[src/rtl/axil_arbiter_rr_wr.sv]
// Round-robin arbiter that shares one AXI-Lite slave write port among NUMBER_MASTER masters.
// Latency: grant appears 1 cycle after request; AW/W/B phases each close on the edge after their handshake.
// Backpressure: the grant is held until AW, W and B have all completed, and each of AW and W is gated after its handshake.
//
// Ports:
//   aclk, aresetn            clock, synchronous active-low reset
//   request_wr[N]            per-master write request (awvalid | wvalid)
//   m_axil_awvalid[N]        per-master AW valid
//   s_axil_awready           slave AW ready
//   m_axil_wvalid[N]         per-master W valid
//   s_axil_wready            slave W ready
//   s_axil_bvalid            slave B valid
//   m_axil_bready[N]         per-master B ready
//   grant_wr[N]              one-hot grant, zero when idle
//   grant_wr_cdr             binary index of the granted master, zero when idle
//   aw_en, w_en              AW / W channel open for the granted master
//   arb_busy                 a write transaction is in progress
module axil_arbiter_rr_wr #(
  parameter int NUMBER_MASTER = 4
) (
  input  logic                             aclk,
  input  logic                             aresetn,
  input  logic [NUMBER_MASTER-1:0]         request_wr,
  input  logic [NUMBER_MASTER-1:0]         m_axil_awvalid,
  input  logic                             s_axil_awready,
  input  logic [NUMBER_MASTER-1:0]         m_axil_wvalid,
  input  logic                             s_axil_wready,
  input  logic                             s_axil_bvalid,
  input  logic [NUMBER_MASTER-1:0]         m_axil_bready,
  output logic [NUMBER_MASTER-1:0]         grant_wr,
  output logic [$clog2(NUMBER_MASTER)-1:0] grant_wr_cdr,
  output logic                             aw_en,
  output logic                             w_en,
  output logic                             arb_busy
);

  localparam int IDX_W = $clog2(NUMBER_MASTER);

  typedef enum logic [1:0] {
    IDLE = 2'd0,
    DATA = 2'd1,
    RESP = 2'd2
  } state_t;

  state_t                   state, state_nxt;
  logic [IDX_W-1:0]         rr_ptr, rr_ptr_nxt;
  logic                     aw_done, aw_done_nxt;
  logic                     w_done, w_done_nxt;
  logic [NUMBER_MASTER-1:0] grant_nxt;
  logic [IDX_W-1:0]         cdr_nxt;
  logic                     aw_en_nxt, w_en_nxt, busy_nxt;

  logic [IDX_W-1:0]         cand_idx;
  logic [IDX_W:0]           scan_idx;
  logic                     aw_hs, w_hs, b_hs;

  // Candidate search: walk offsets from the highest down so the smallest
  // offset from rr_ptr is the last (winning) assignment. The extra bit in
  // scan_idx keeps rr_ptr+offset from overflowing before the explicit wrap,
  // which is what makes non-power-of-two counts wrap at NUMBER_MASTER-1.
  always_comb begin
    cand_idx = '0;
    scan_idx = '0;
    for (int i = NUMBER_MASTER - 1; i >= 0; i--) begin
      scan_idx = {1'b0, rr_ptr} + (IDX_W+1)'(i);
      if (scan_idx >= (IDX_W+1)'(NUMBER_MASTER))
        scan_idx = scan_idx - (IDX_W+1)'(NUMBER_MASTER);
      if (request_wr[scan_idx[IDX_W-1:0]])
        cand_idx = scan_idx[IDX_W-1:0];
    end
  end

  // Handshakes only count for the granted master and only while the channel is open.
  assign aw_hs = aw_en & m_axil_awvalid[grant_wr_cdr] & s_axil_awready;
  assign w_hs  = w_en & m_axil_wvalid[grant_wr_cdr] & s_axil_wready;
  assign b_hs  = s_axil_bvalid & m_axil_bready[grant_wr_cdr];

  always_comb begin
    state_nxt   = state;
    rr_ptr_nxt  = rr_ptr;
    aw_done_nxt = aw_done;
    w_done_nxt  = w_done;
    grant_nxt   = grant_wr;
    cdr_nxt     = grant_wr_cdr;
    aw_en_nxt   = aw_en;
    w_en_nxt    = w_en;
    busy_nxt    = arb_busy;

    case (state)
      IDLE: begin
        if (|request_wr) begin
          grant_nxt           = '0;
          grant_nxt[cand_idx] = 1'b1;
          cdr_nxt             = cand_idx;
          aw_en_nxt           = 1'b1;
          w_en_nxt            = 1'b1;
          busy_nxt            = 1'b1;
          aw_done_nxt         = 1'b0;
          w_done_nxt          = 1'b0;
          state_nxt           = DATA;
        end
      end

      DATA: begin
        if (aw_hs) begin
          aw_done_nxt = 1'b1;
          aw_en_nxt   = 1'b0;
        end
        if (w_hs) begin
          w_done_nxt = 1'b1;
          w_en_nxt   = 1'b0;
        end
        // Handshakes landing this cycle count, so AW+W together go straight to RESP.
        if ((aw_done | aw_hs) & (w_done | w_hs))
          state_nxt = RESP;
      end

      RESP: begin
        aw_en_nxt = 1'b0;
        w_en_nxt  = 1'b0;
        if (b_hs) begin
          state_nxt    = IDLE;
          grant_nxt    = '0;
          cdr_nxt      = '0;
          busy_nxt     = 1'b0;
          rr_ptr_nxt   = (grant_wr_cdr == IDX_W'(NUMBER_MASTER - 1)) ? '0
                                                                       : grant_wr_cdr + 1'b1;
        end
      end

      default: begin
        state_nxt = IDLE;
        grant_nxt = '0;
        cdr_nxt   = '0;
        aw_en_nxt = 1'b0;
        w_en_nxt  = 1'b0;
        busy_nxt  = 1'b0;
      end
    endcase
  end

  always_ff @(posedge aclk) begin
    if (!aresetn) begin
      state        <= IDLE;
      rr_ptr       <= '0;
      aw_done      <= 1'b0;
      w_done       <= 1'b0;
      grant_wr     <= '0;
      grant_wr_cdr <= '0;
      aw_en        <= 1'b0;
      w_en         <= 1'b0;
      arb_busy     <= 1'b0;
    end else begin
      state        <= state_nxt;
      rr_ptr       <= rr_ptr_nxt;
      aw_done      <= aw_done_nxt;
      w_done       <= w_done_nxt;
      grant_wr     <= grant_nxt;
      grant_wr_cdr <= cdr_nxt;
      aw_en        <= aw_en_nxt;
      w_en         <= w_en_nxt;
      arb_busy     <= busy_nxt;
    end
  end

endmodule

[config.mk]
export PLATFORM = ihp-sg13g2
export DESIGN_NAME = axil_arbiter_rr_wr
export DESIGN_NICKNAME = d
export VERILOG_FILES = /design/src/rtl/axil_arbiter_rr_wr.sv
export SDC_FILE = /design/constraint.sdc
export NUM_CORES = 1
export LEC_CHECK = 0
export BUFFER_PORTS_ARGS = -buffer_cell sg13g2_buf_4
export CAP_MARGIN = 5
export CORE_MARGIN = 20
export CORE_UTILIZATION = 30
export CTS_BUF_LIST = sg13g2_buf_4 sg13g2_buf_8 sg13g2_buf_16
export DETAILED_ROUTE_END_ITERATION = 10
export PLACE_DENSITY = 0.54
export RECOVER_POWER = 25
export SLEW_MARGIN = 20
export SYNTH_ARGS = -nofsm -noshare
export SYNTH_HDL_FRONTEND = slang
export SYNTH_SLANG_ARGS = --single-unit
[constraint.sdc]
create_clock -name aclk -period 2.37 [get_ports aclk]
set_input_delay 0.1185 -clock aclk [delete_from_list [all_inputs] [get_ports aclk]]
set_output_delay 0.1185 -clock aclk [all_outputs]
set_load 0.02 [all_outputs]
==> flow_summary_export.csv, run 1 <==
group,metric,value,unit
run_status,status,"finished, final reports clean",
grt,grt_max_degree,9,
grt,use_metal3,6.77,%
cts,tritoncts,"done",
grt,antenna_found_initial,0,
cts,htreeDepth,2,
power_and_ir_drop,p_sw,0.145,mW
timing,drv_fanout,0,
floorplanning,core-area,5450,sq um
synthesis,synth_cell_types,32,
finish,fin_nets,178,
synthesis,muxShareOfSynthArea,10.6,%
setup_path,arrival,1.26,ns
route,vias_per_cell,5.53,
timing,rsz0062_at_grt,"no",
timing,hold_viol_final,0,
timing,worst_slew_pin_slew,0.226,ns
finish,final_cell_mix,"buf_4, dfrbpq_1, tiehi",
cts,postCtsHoldBufs,0,
cts,cts_buffer_depth,2,
synthesis,synthXorXnorAreaFrac,0.832,%
synthesis,post_synth.cell_area_avg,16.2,sq um
synthesis,synth_comb_area_leader,"simple AND/OR/NAND/NOR gates",
setup_path,worstPathRequired,2.42,ns
route,drt_iter0_drc,72,
timing,post-route-min-period,1.21,ns
timing,skew,0.00703,ns
cts,ctsResizeCount,0,
timing,min_period_over_period,51.1,%
power_and_ir_drop,p_int,0.512,mW
worst_hold_path,hold_path.class,"in2reg",
timing,setup_viol,0,
finish,fillCellCount,342,
grt,use_metal2,9.72,%
finish,area_growth,28.4,%
flow_run,max_cap_viol_count,0,
place,portBuffers,29,
floorplanning,nWellTaps,0,
route,num_vias,863,
place,dp_hpwl,3250,microns
grt,grt_pass1_wl,5900,microns
cts,cts_made_buffers,5,
cts,cts_sinks,15,
power_and_ir_drop,combPwrFrac,19.5,%
floorplanning,io_pins,30,
grt,grt_pass1_vias,894,
setup_path,cp_max_fo,7,
timing,tns,0,ns
place,place_ws,1.16,ns
synthesis,synthSimpleGateAreaFrac,23.6,%
place,gp_congestion,0.562,
route,drc,0,
cts,postCtsSetupBuffers,0,
power_and_ir_drop,seq_power_share,59.2,%
timing,slew_viol_final,0,
floorplanning,initial_utilization,32.0,%
timing,relSlewSlack,91.0,%
setup_path,worstSetupPathType,"reg2reg",
floorplanning,die_h,116,microns
route,routed_wl,3830,microns
power_and_ir_drop,switching_share,22.1,%
floorplanning,fp-row-count,19,
finish,drive_gt1_share,21.8,%
setup_path,start_kind,"flip-flop",
power_and_ir_drop,power_density,293,nW/um^2
finish,final_common_cell,"buf_4",
grt,grt_use_total,4.05,%
setup_path,end_kind,"flip-flop",
synthesis,synth_compound_area_share,15.6,%
route,dr.pass1.iters,4,
timing,fmaxAchievable,825,MHz
floorplanning,die_x,116,microns
finish,antennaDiodeCount,0,
synthesis,ys_seq_area_share,42.1,%
synthesis,synthCells,108,
grt,use_metal4,0.0348,%
floorplanning,die-area,13500,sq um
synthesis,yosys_warnings,1,
cts,clkLatencyLatePin,0.19,ns
cts,clk_pin_slew_worst_paths,0.04,ns
route,wire_per_inst,24.6,microns
timing,finalWorstSetupSlack,1.16,ns
power_and_ir_drop,power_leakage,211,nW
synthesis,syn_area,1750,sq um
power_and_ir_drop,ir_worst_vdd,0.000985,V
cts,ctsRootBufferMaster,"buf_4",
power_and_ir_drop,clkPwrFrac,21.3,%
synthesis,synth-seq-cells,15,
route,antenna_left,0,
grt,overflow,0,
grt,busiest_layer,"Metal2",
[worst paths after layout]
check / to / slack, ns / cells past startpoint / startpoint
worst max-delay path: grant_wr[3]$_SDFFE_PN0P_ / 1.16 / 6 / grant_wr_cdr[0]$_SDFFE_PN0P_
worst min-delay path: w_done$_SDFFE_PN0P_ / 0.11 / 2 / aresetn
worst max register to register: grant_wr[3]$_SDFFE_PN0P_ / 1.16 / 6 / grant_wr_cdr[0]$_SDFFE_PN0P_
worst min register to register: grant_wr[1]$_SDFFE_PN0P_ / 0.29 / 2 / grant_wr[1]$_SDFFE_PN0P_
[state kept, by name (all words and copies together) (netlist names)]
register and flops:
rr_ptr 2, grant_wr_cdr 2, grant_wr 4, aw_done 1, w_done 1, w_en 1
state 2, arb_busy 1, aw_en 1
[kinds of logic after synthesis]
family / Yosys count
and+or+nand+nor: 44
DFF: 15
other: 1
AOI/OAI and AO/OA: 27
xor gates and xnor gates: 1
buffers and inverters: 11
muxes: 9
[final cells by class]
cell class | count | area (sq um) | area share (%)
Multi-Input combinational cell | 81 | 884 | 39.4
Timing Repair Buffer | 31 | 392 | 17.5
Inverter | 8 | 43.5 | 1.94
Sequential cell | 15 | 735 | 32.8
Tie cell | 15 | 109 | 4.86
Clock inverter | 1 | 5.44 | 0.243
Clock buffer | 5 | 72.6 | 3.24
[stage by stage]
step | hold WS [ns] | cells | total power [mW] | cell area (sq um) | util, %
after global placement | 0.292 | 150 | 0.526 | 2210 | 40.5
after detailed placement | 0.288 | 150 | 0.528 | 2210 | 40.5
after floorplan | 0.205 | 122 | 0.474 | 1850 | -
after global routing | 0.102 | 156 | 0.687 | 2240 | 41.1
final | 0.109 | 156 | 0.657 | 2240 | 41.1
after CTS | 0.105 | 156 | 0.669 | 2280 | 41.9
[metal layers]
layer	wire (microns)	part of all wire, %	vias to the layer above
Metal1	-	-	478
Metal3	1870	49	12
Metal4	65	1.7	0
Metal5	0	0	-
Metal2	1890	49	373
[Yosys cell counts]
| cell | n | area share [%] |
|---|---|---|
| nand2b_2 | 1 | 0.83 |
| tiehi | 1 | 0.42 |
| nand2_2 | 1 | 0.62 |
| o21ai_1 | 10 | 5.2 |
| inv_1 | 8 | 2.5 |
| and2_1 | 3 | 1.6 |
| a221oi_1 | 2 | 1.7 |
| nor2b_1 | 1 | 0.52 |
| nand4_1 | 4 | 2.5 |
| dfrbpq_1 | 15 | 42 |
| nor4_2 | 1 | 1.2 |
| a22oi_1 | 1 | 0.62 |
| and4_1 | 1 | 0.83 |
| nor3_1 | 1 | 0.52 |
| buf_8 | 1 | 1.4 |
| and3_1 | 1 | 0.73 |
| a21oi_1 | 10 | 5.2 |
| nor2_2 | 2 | 1.2 |
| buf_16 | 1 | 2.6 |
| nand2_1 | 12 | 5.0 |
| a21o_1 | 4 | 2.9 |
| buf_1 | 1 | 0.42 |
| or2_1 | 1 | 0.52 |
| mux2_2 | 1 | 1.1 |
| xnor2_1 | 1 | 0.83 |
| nor2_1 | 8 | 3.3 |
| mux4_1 | 1 | 2.2 |
| nand2b_1 | 1 | 0.52 |
| mux2_1 | 7 | 7.3 |
| nand3b_1 | 2 | 1.5 |
| nor4_1 | 1 | 0.62 |
| nand3_1 | 3 | 1.6 |
[power groups by stage]
stage / clock network (mW) / registers (mW) / logic (mW)
2_1_floorplan: 0 / 0.398 / 0.0759
3_3_place_gp: 0 / 0.393 / 0.133
3_5_place_dp: 0 / 0.393 / 0.135
4_1_cts: 0.144 / 0.390 / 0.135
5_1_grt: 0.155 / 0.392 / 0.140
6_report: 0.140 / 0.389 / 0.128
[critical path, stage by stage, from the launching register on]
cell and delay, ns:
dfrbpq_1 0.19, buf_1 0.20, mux4_1 0.32, a21o_1 0.13, o21ai_1 0.09, nand2_1 0.10
o21ai_1 0.04
(Power assumes the default switching activity.)
==> run 2, diff against run 1 <==
--- a/config.mk
+++ b/config.mk
@@ -11,7 +11,7 @@
 export CORE_UTILIZATION = 30
 export CTS_BUF_LIST = sg13g2_buf_4 sg13g2_buf_8 sg13g2_buf_16
 export DETAILED_ROUTE_END_ITERATION = 10
-export PLACE_DENSITY = 0.54
+export PLACE_DENSITY = 0.56
 export RECOVER_POWER = 25
 export SLEW_MARGIN = 20
 export SYNTH_ARGS = -nofsm -noshare
==> constraint.sdc (replaced) <==
create_clock -name aclk -period 1.1 [get_ports aclk]
set_input_delay 0.055 -clock aclk [delete_from_list [all_inputs] [get_ports aclk]]
set_output_delay 0.055 -clock aclk [all_outputs]
set_load 0.02 [all_outputs]
==> flow_summary_export.csv, run 2 (synthesis gave the netlist of run 1 again) <==
group,metric,value,unit
cts,clk_pin_slew_worst_paths,0.04,ns
timing,tns,0,ns
route,antenna_left,0,
grt,grt_pass1_vias,968,
setup_path,rrSetupSlack,0.08,ns
grt,use_metal3,7.21,%
power_and_ir_drop,ir_worst_vdd,0.00333,V
setup_path,slowest_stage,"a221oi_1",
floorplanning,io_pins,30,
place,portBuffers,29,
floorplanning,die_h,116,microns
floorplanning,fp-row-count,19,
timing,rsz0062_at_grt,"no",
finish,final_cell_mix,"buf_4, dfrbpq_1, tiehi",
setup_path,start_kind,"flip-flop",
timing,worst_slew_pin_slew,0.222,ns
cts,cts_made_buffers,5,
grt,use_metal2,9.83,%
grt,grt_pass1_wl,6180,microns
setup_path,critPathTopFamily,"compound AO/OA/AOI/OAI gates",
setup_path,r2r-end,"grant_wr[3]$_SDFFE_PN0P_",
worst_hold_path,hold_depth,2,
cts,cts_buffer_depth,2,
timing,relSlewSlack,91.1,%
grt,antenna_found_initial,0,
setup_path,crit_chain,"mux2_1, a221oi_1, nand2_1, o21ai_1",
timing,drv_fanout,0,
route,dr.pass1.iters,4,
cts,htreeDepth,2,
finish,drive_gt1_share,22.8,%
finish,fin_nets,180,
grt,grt_use_total,4.19,%
route,vias_per_cell,5.78,
floorplanning,core-area,5450,sq um
run_status,status,"finished, final reports clean",
timing,slew_viol_final,0,
worst_hold_path,hold_path.class,"in2reg",
timing,fmaxAchievable,980,MHz
route,drt_iter0_drc,49,
cts,ctsRootBufferMaster,"buf_4",
timing,setup_viol,0,
setup_path,cp_max_fo,4,
timing,skew,0.00294,ns
route,wire_per_inst,24.9,microns
floorplanning,nWellTaps,0,
finish,largest_reg_flops,4,
cts,postCtsSetupBuffers,0,
power_and_ir_drop,power_density,631,nW/um^2
setup_path,end_kind,"flip-flop",
grt,use_metal4,0,%
cts,cts_sinks,15,
setup_path,worstSetupPathType,"reg2reg",
worst_hold_path,hp-start,"aresetn",
finish,largest_register,"grant_wr",
route,routed_wl,3930,microns
floorplanning,initial_utilization,32.0,%
worst_hold_path,hold_end,"w_done$_SDFFE_PN0P_",
timing,holdWs,0.0533,ns
place,gp_congestion,0.549,
setup_path,rr_startpoint,"rr_ptr[1]$_SDFFE_PN0P_",
floorplanning,die-area,13500,sq um
grt,overflow,0,
grt,grt_max_degree,9,
route,drc,0,
finish,antennaDiodeCount,0,
place,dp_hpwl,3240,microns
route,num_vias,913,
power_and_ir_drop,power_leakage,208,nW
cts,clkLatencyLatePin,0.18,ns
finish,final_common_cell,"buf_4",
setup_path,worstPathRequired,1.15,ns
setup_path,worstRegToRegCells,4,
finish,area_growth,29.7,%
timing,post-route-min-period,1.02,ns
setup_path,cp_num_buf_inv,0,
timing,min_period_over_period,92.8,%
cts,tritoncts,"done",
floorplanning,die_x,116,microns
grt,busiest_layer,"Metal2",
setup_path,arrival,1.07,ns
flow_run,max_cap_viol_count,0,
timing,hold_viol_final,0,
setup_path,slowest_delay,0.23,ns
[run 2: cell count changes in the layout (fill, tap and decap cells not counted)]
cell / delta
buf_2: +1
buf_4: +1
[run 2: per-layer routing]
layer   share of wire, %  up-vias  wire length, microns
Metal1                 -      481                     -
Metal2                50      424                  1960
Metal3                50        8                  1960
Metal4              0.51        0                    20
Metal5                 0        -                     0
[run 2: metrics by stage]
step / instances / instance area, sq um / setup WS (ns) / power, mW / util [%]
2_1_floorplan: 122 / 1850 / 0.0307 / 1.02 / -
3_3_place_gp: 152 / 2220 / 0.0942 / 1.14 / 40.8
3_5_place_dp: 152 / 2220 / 0.0657 / 1.14 / 40.8
4_1_cts: 158 / 2300 / 0.0587 / 1.45 / 42.2
5_1_grt: 158 / 2260 / 0.00460 / 1.50 / 41.6
6_report: 158 / 2260 / 0.0794 / 1.43 / 41.6
[run 2: cell type report]
class	count	area (sq um)
Sequential cell	15	735
Fill cell	354	3180
Inverter	8	43.5
Multi-Input combinational cell	81	884
Clock inverter	1	5.44
Timing Repair Buffer	33	415
Tie cell	15	109
Clock buffer	5	72.6
[run 2: report_power, final]
part	switching, mW	internal, mW	total [mW]
Clock	0.136	0.169	0.305
Sequential	0.0356	0.805	0.841
Combinational	0.149	0.134	0.282
[run 2: how the worst max path moves through the flow]
stage,start,end,cells past startpoint
3_3_place_gp,grant_wr_cdr[0]$_SDFFE_PN0P_,state[1]$_SDFFE_PN0P_,6
3_5_place_dp,grant_wr_cdr[0]$_SDFFE_PN0P_,state[1]$_SDFFE_PN0P_,6
5_1_grt,grant_wr_cdr[0]$_SDFFE_PN0P_,grant_wr[3]$_SDFFE_PN0P_,5
2_1_floorplan,grant_wr_cdr[0]$_SDFFE_PN0P_,rr_ptr[0]$_SDFFE_PN0P_,6
4_1_cts,grant_wr_cdr[0]$_SDFFE_PN0P_,state[1]$_SDFFE_PN0P_,6
6_report,rr_ptr[1]$_SDFFE_PN0P_,grant_wr[3]$_SDFFE_PN0P_,4
[run 2: what timing repair did]
| action | 4_1_cts | 5_1_grt |
|---|---|---|
| endpoints found under the hold margin | 0 | 0 |
| setup endpoints to repair | 0 | 3 |
| hold buffers | 0 | 0 |
| resized for setup | 0 | 1 |
==> run 3, diff against run 2 <==
--- a/config.mk
+++ b/config.mk
@@ -5,13 +5,14 @@
 export SDC_FILE = /design/constraint.sdc
 export NUM_CORES = 1
 export LEC_CHECK = 0
-export BUFFER_PORTS_ARGS = -buffer_cell sg13g2_buf_4
 export CAP_MARGIN = 5
 export CORE_MARGIN = 20
 export CORE_UTILIZATION = 30
 export CTS_BUF_LIST = sg13g2_buf_4 sg13g2_buf_8 sg13g2_buf_16
 export DETAILED_ROUTE_END_ITERATION = 10
-export PLACE_DENSITY = 0.56
+export DONT_BUFFER_PORTS = 1
+export MAX_ROUTING_LAYER = Metal4
+export PLACE_DENSITY = 0.44
 export RECOVER_POWER = 25
 export SLEW_MARGIN = 20
 export SYNTH_ARGS = -nofsm -noshare
==> flow_summary_export.csv, run 3 (synthesis gave the netlist of run 1 again) <==
group,metric,value,unit
run_status,status,"finished, final reports clean",
setup_path,cp_num_buf_inv,0,
timing,drv_fanout,0,
floorplanning,die_x,116,microns
finish,largest_reg_flops,4,
finish,largest_register,"grant_wr",
finish,area_growth,9.77,%
timing,tns,0,ns
floorplanning,core-area,5450,sq um
floorplanning,io_pins,30,
floorplanning,fp-row-count,19,
finish,fin_nets,155,
cts,htreeDepth,2,
timing,hold_viol_final,0,
setup_path,end_kind,"flip-flop",
timing,rsz0062_at_grt,"no",
grt,grt_pass1_vias,852,
floorplanning,die-area,13500,sq um
cts,cts_made_buffers,5,
floorplanning,die_h,116,microns
grt,overflow,0,
power_and_ir_drop,power_leakage,222,nW
timing,setup_viol,0,
route,dr_wl_metal4,22,microns
floorplanning,initial_utilization,32.0,%
cts,clkLatencyLatePin,0.19,ns
grt,busiest_layer,"Metal2",
cts,cts_buffer_depth,2,
finish,fillCellCount,376,
timing,post-route-min-period,1.02,ns
setup_path,worstPathRequired,1.18,ns
setup_path,slowest_delay,0.27,ns
setup_path,slowest_stage,"dfrbpq_1",
route,drc,0,
setup_path,worstSetupPathType,"reg2reg",
route,antenna_left,0,
finish,final_cell_mix,"dfrbpq_1, tiehi, nand2_1",
timing,worst_slew_pin_slew,0.221,ns
floorplanning,nWellTaps,0,
grt,grt_pass1_wl,5860,microns
finish,antennaDiodeCount,0,
cts,clk_pin_slew_worst_paths,0.04,ns
flow_run,max_cap_viol_count,0,
route,num_vias,788,
route,dr.pass1.iters,4,
power_and_ir_drop,power_density,715,nW/um^2
grt,use_metal2,9.86,%
route,route.layer.metal2.wl,1950,microns
cts,tritoncts,"done",
grt,use_metal3,7.11,%
setup_path,crit_chain,"mux2_1, and4_1, a21oi_1, a22oi_1, a21o_1",
finish,final_util,35.2,%
route,wl_metal3,1920,microns
setup_path,start_kind,"flip-flop",
cts,ctsRootBufferMaster,"buf_4",
power_and_ir_drop,total_power,1.37,mW
place,portBuffers,0,
grt,use_metal4,0,%
place,gp_congestion,0.682,
cts,cts_sinks,15,
setup_path,arrival,1.09,ns
timing,relSlewSlack,91.2,%
route,drt_iter0_drc,45,
grt,grt_max_degree,9,
power_and_ir_drop,ir_worst_vdd,0.00328,V
finish,regArea,735,sq um
route,routed_wl,3890,microns
setup_path,critPathTopFamily,"compound AO/OA/AOI/OAI gates",
timing,slew_viol_final,0,
cts,postCtsSetupBuffers,0,
timing,min_period_over_period,92.5,%
timing,skew,0.00378,ns
cts,ctsResizeCount,0,
setup_path,cp_max_fo,6,
finish,drive_gt1_share,8.27,%
place,dp_hpwl,3200,microns
route,wire_per_inst,29.3,microns
worst_hold_path,hold_path.class,"in2reg",
timing,fmaxAchievable,983,MHz
grt,grt_use_total,5.80,%
timing,holdWs,0.00888,ns
grt,antenna_found_initial,0,
route,vias_per_cell,5.92,
finish,multi_input_area,884,sq um
## run 3: worst paths after layout
| check | start | end | slack, ns | depth (start not counted) |
|---|---|---|---|---|
| setup / recovery | grant_wr_cdr[1]$_SDFFE_PN0P_ | state[1]$_SDFFE_PN0P_ | 0.08 | 5 |
| setup reg to reg | grant_wr_cdr[1]$_SDFFE_PN0P_ | state[1]$_SDFFE_PN0P_ | 0.08 | 5 |
| hold reg to reg | aw_done$_SDFFE_PN0P_ | aw_done$_SDFFE_PN0P_ | 0.34 | 2 |
| hold / removal | aresetn | grant_wr_cdr[1]$_SDFFE_PN0P_ | 0.009 | 2 |
## run 3: repair_timing
item | in CTS | in global routing
hold buffers | 1 | 0
endpoints found under the setup margin | 0 | 1
hold endpoints to repair | 2 | 0
## run 3: through the flow
step                instances  cell area [sq um]  setup slack, ns
finish                    133               1920           0.0823
global route              133               1920          0.00508
CTS                       133               1920           0.0820
detailed placement        126               1820           0.0958
global placement          126               1820           0.0886
floorplan                 122               1850           0.0307
## run 3: worst reg2reg max path, stage delays in order, from the launching register on
cell      delay, ns
dfrbpq_1       0.27
mux2_1         0.19
and4_1         0.10
a21oi_1        0.11
a22oi_1        0.11
a21o_1         0.12
## run 3: per-layer routing
| layer | part of all wire [%] | vias up |
|---|---|---|
| Metal5 | 0 | - |
| Metal4 | 0.57 | 0 |
| Metal3 | 49 | 8 |
| Metal2 | 50 | 352 |
| Metal1 | - | 428 |
## run 3: cell type report
cell class / count / area share [%]
clock inverters: 1 / 0.284
inverters: 8 / 2.27
clock buffers: 5 / 3.79
multi-input cells: 81 / 46.1
flip-flops and latches: 15 / 38.4
repair buffers: 8 / 3.50
tie cells: 15 / 5.68
## run 3: report_power, final
part,switching [mW],internal [mW],total (mW)
clock,0.140,0.169,0.310
sequential,0.0464,0.805,0.852
combinational,0.124,0.0842,0.208
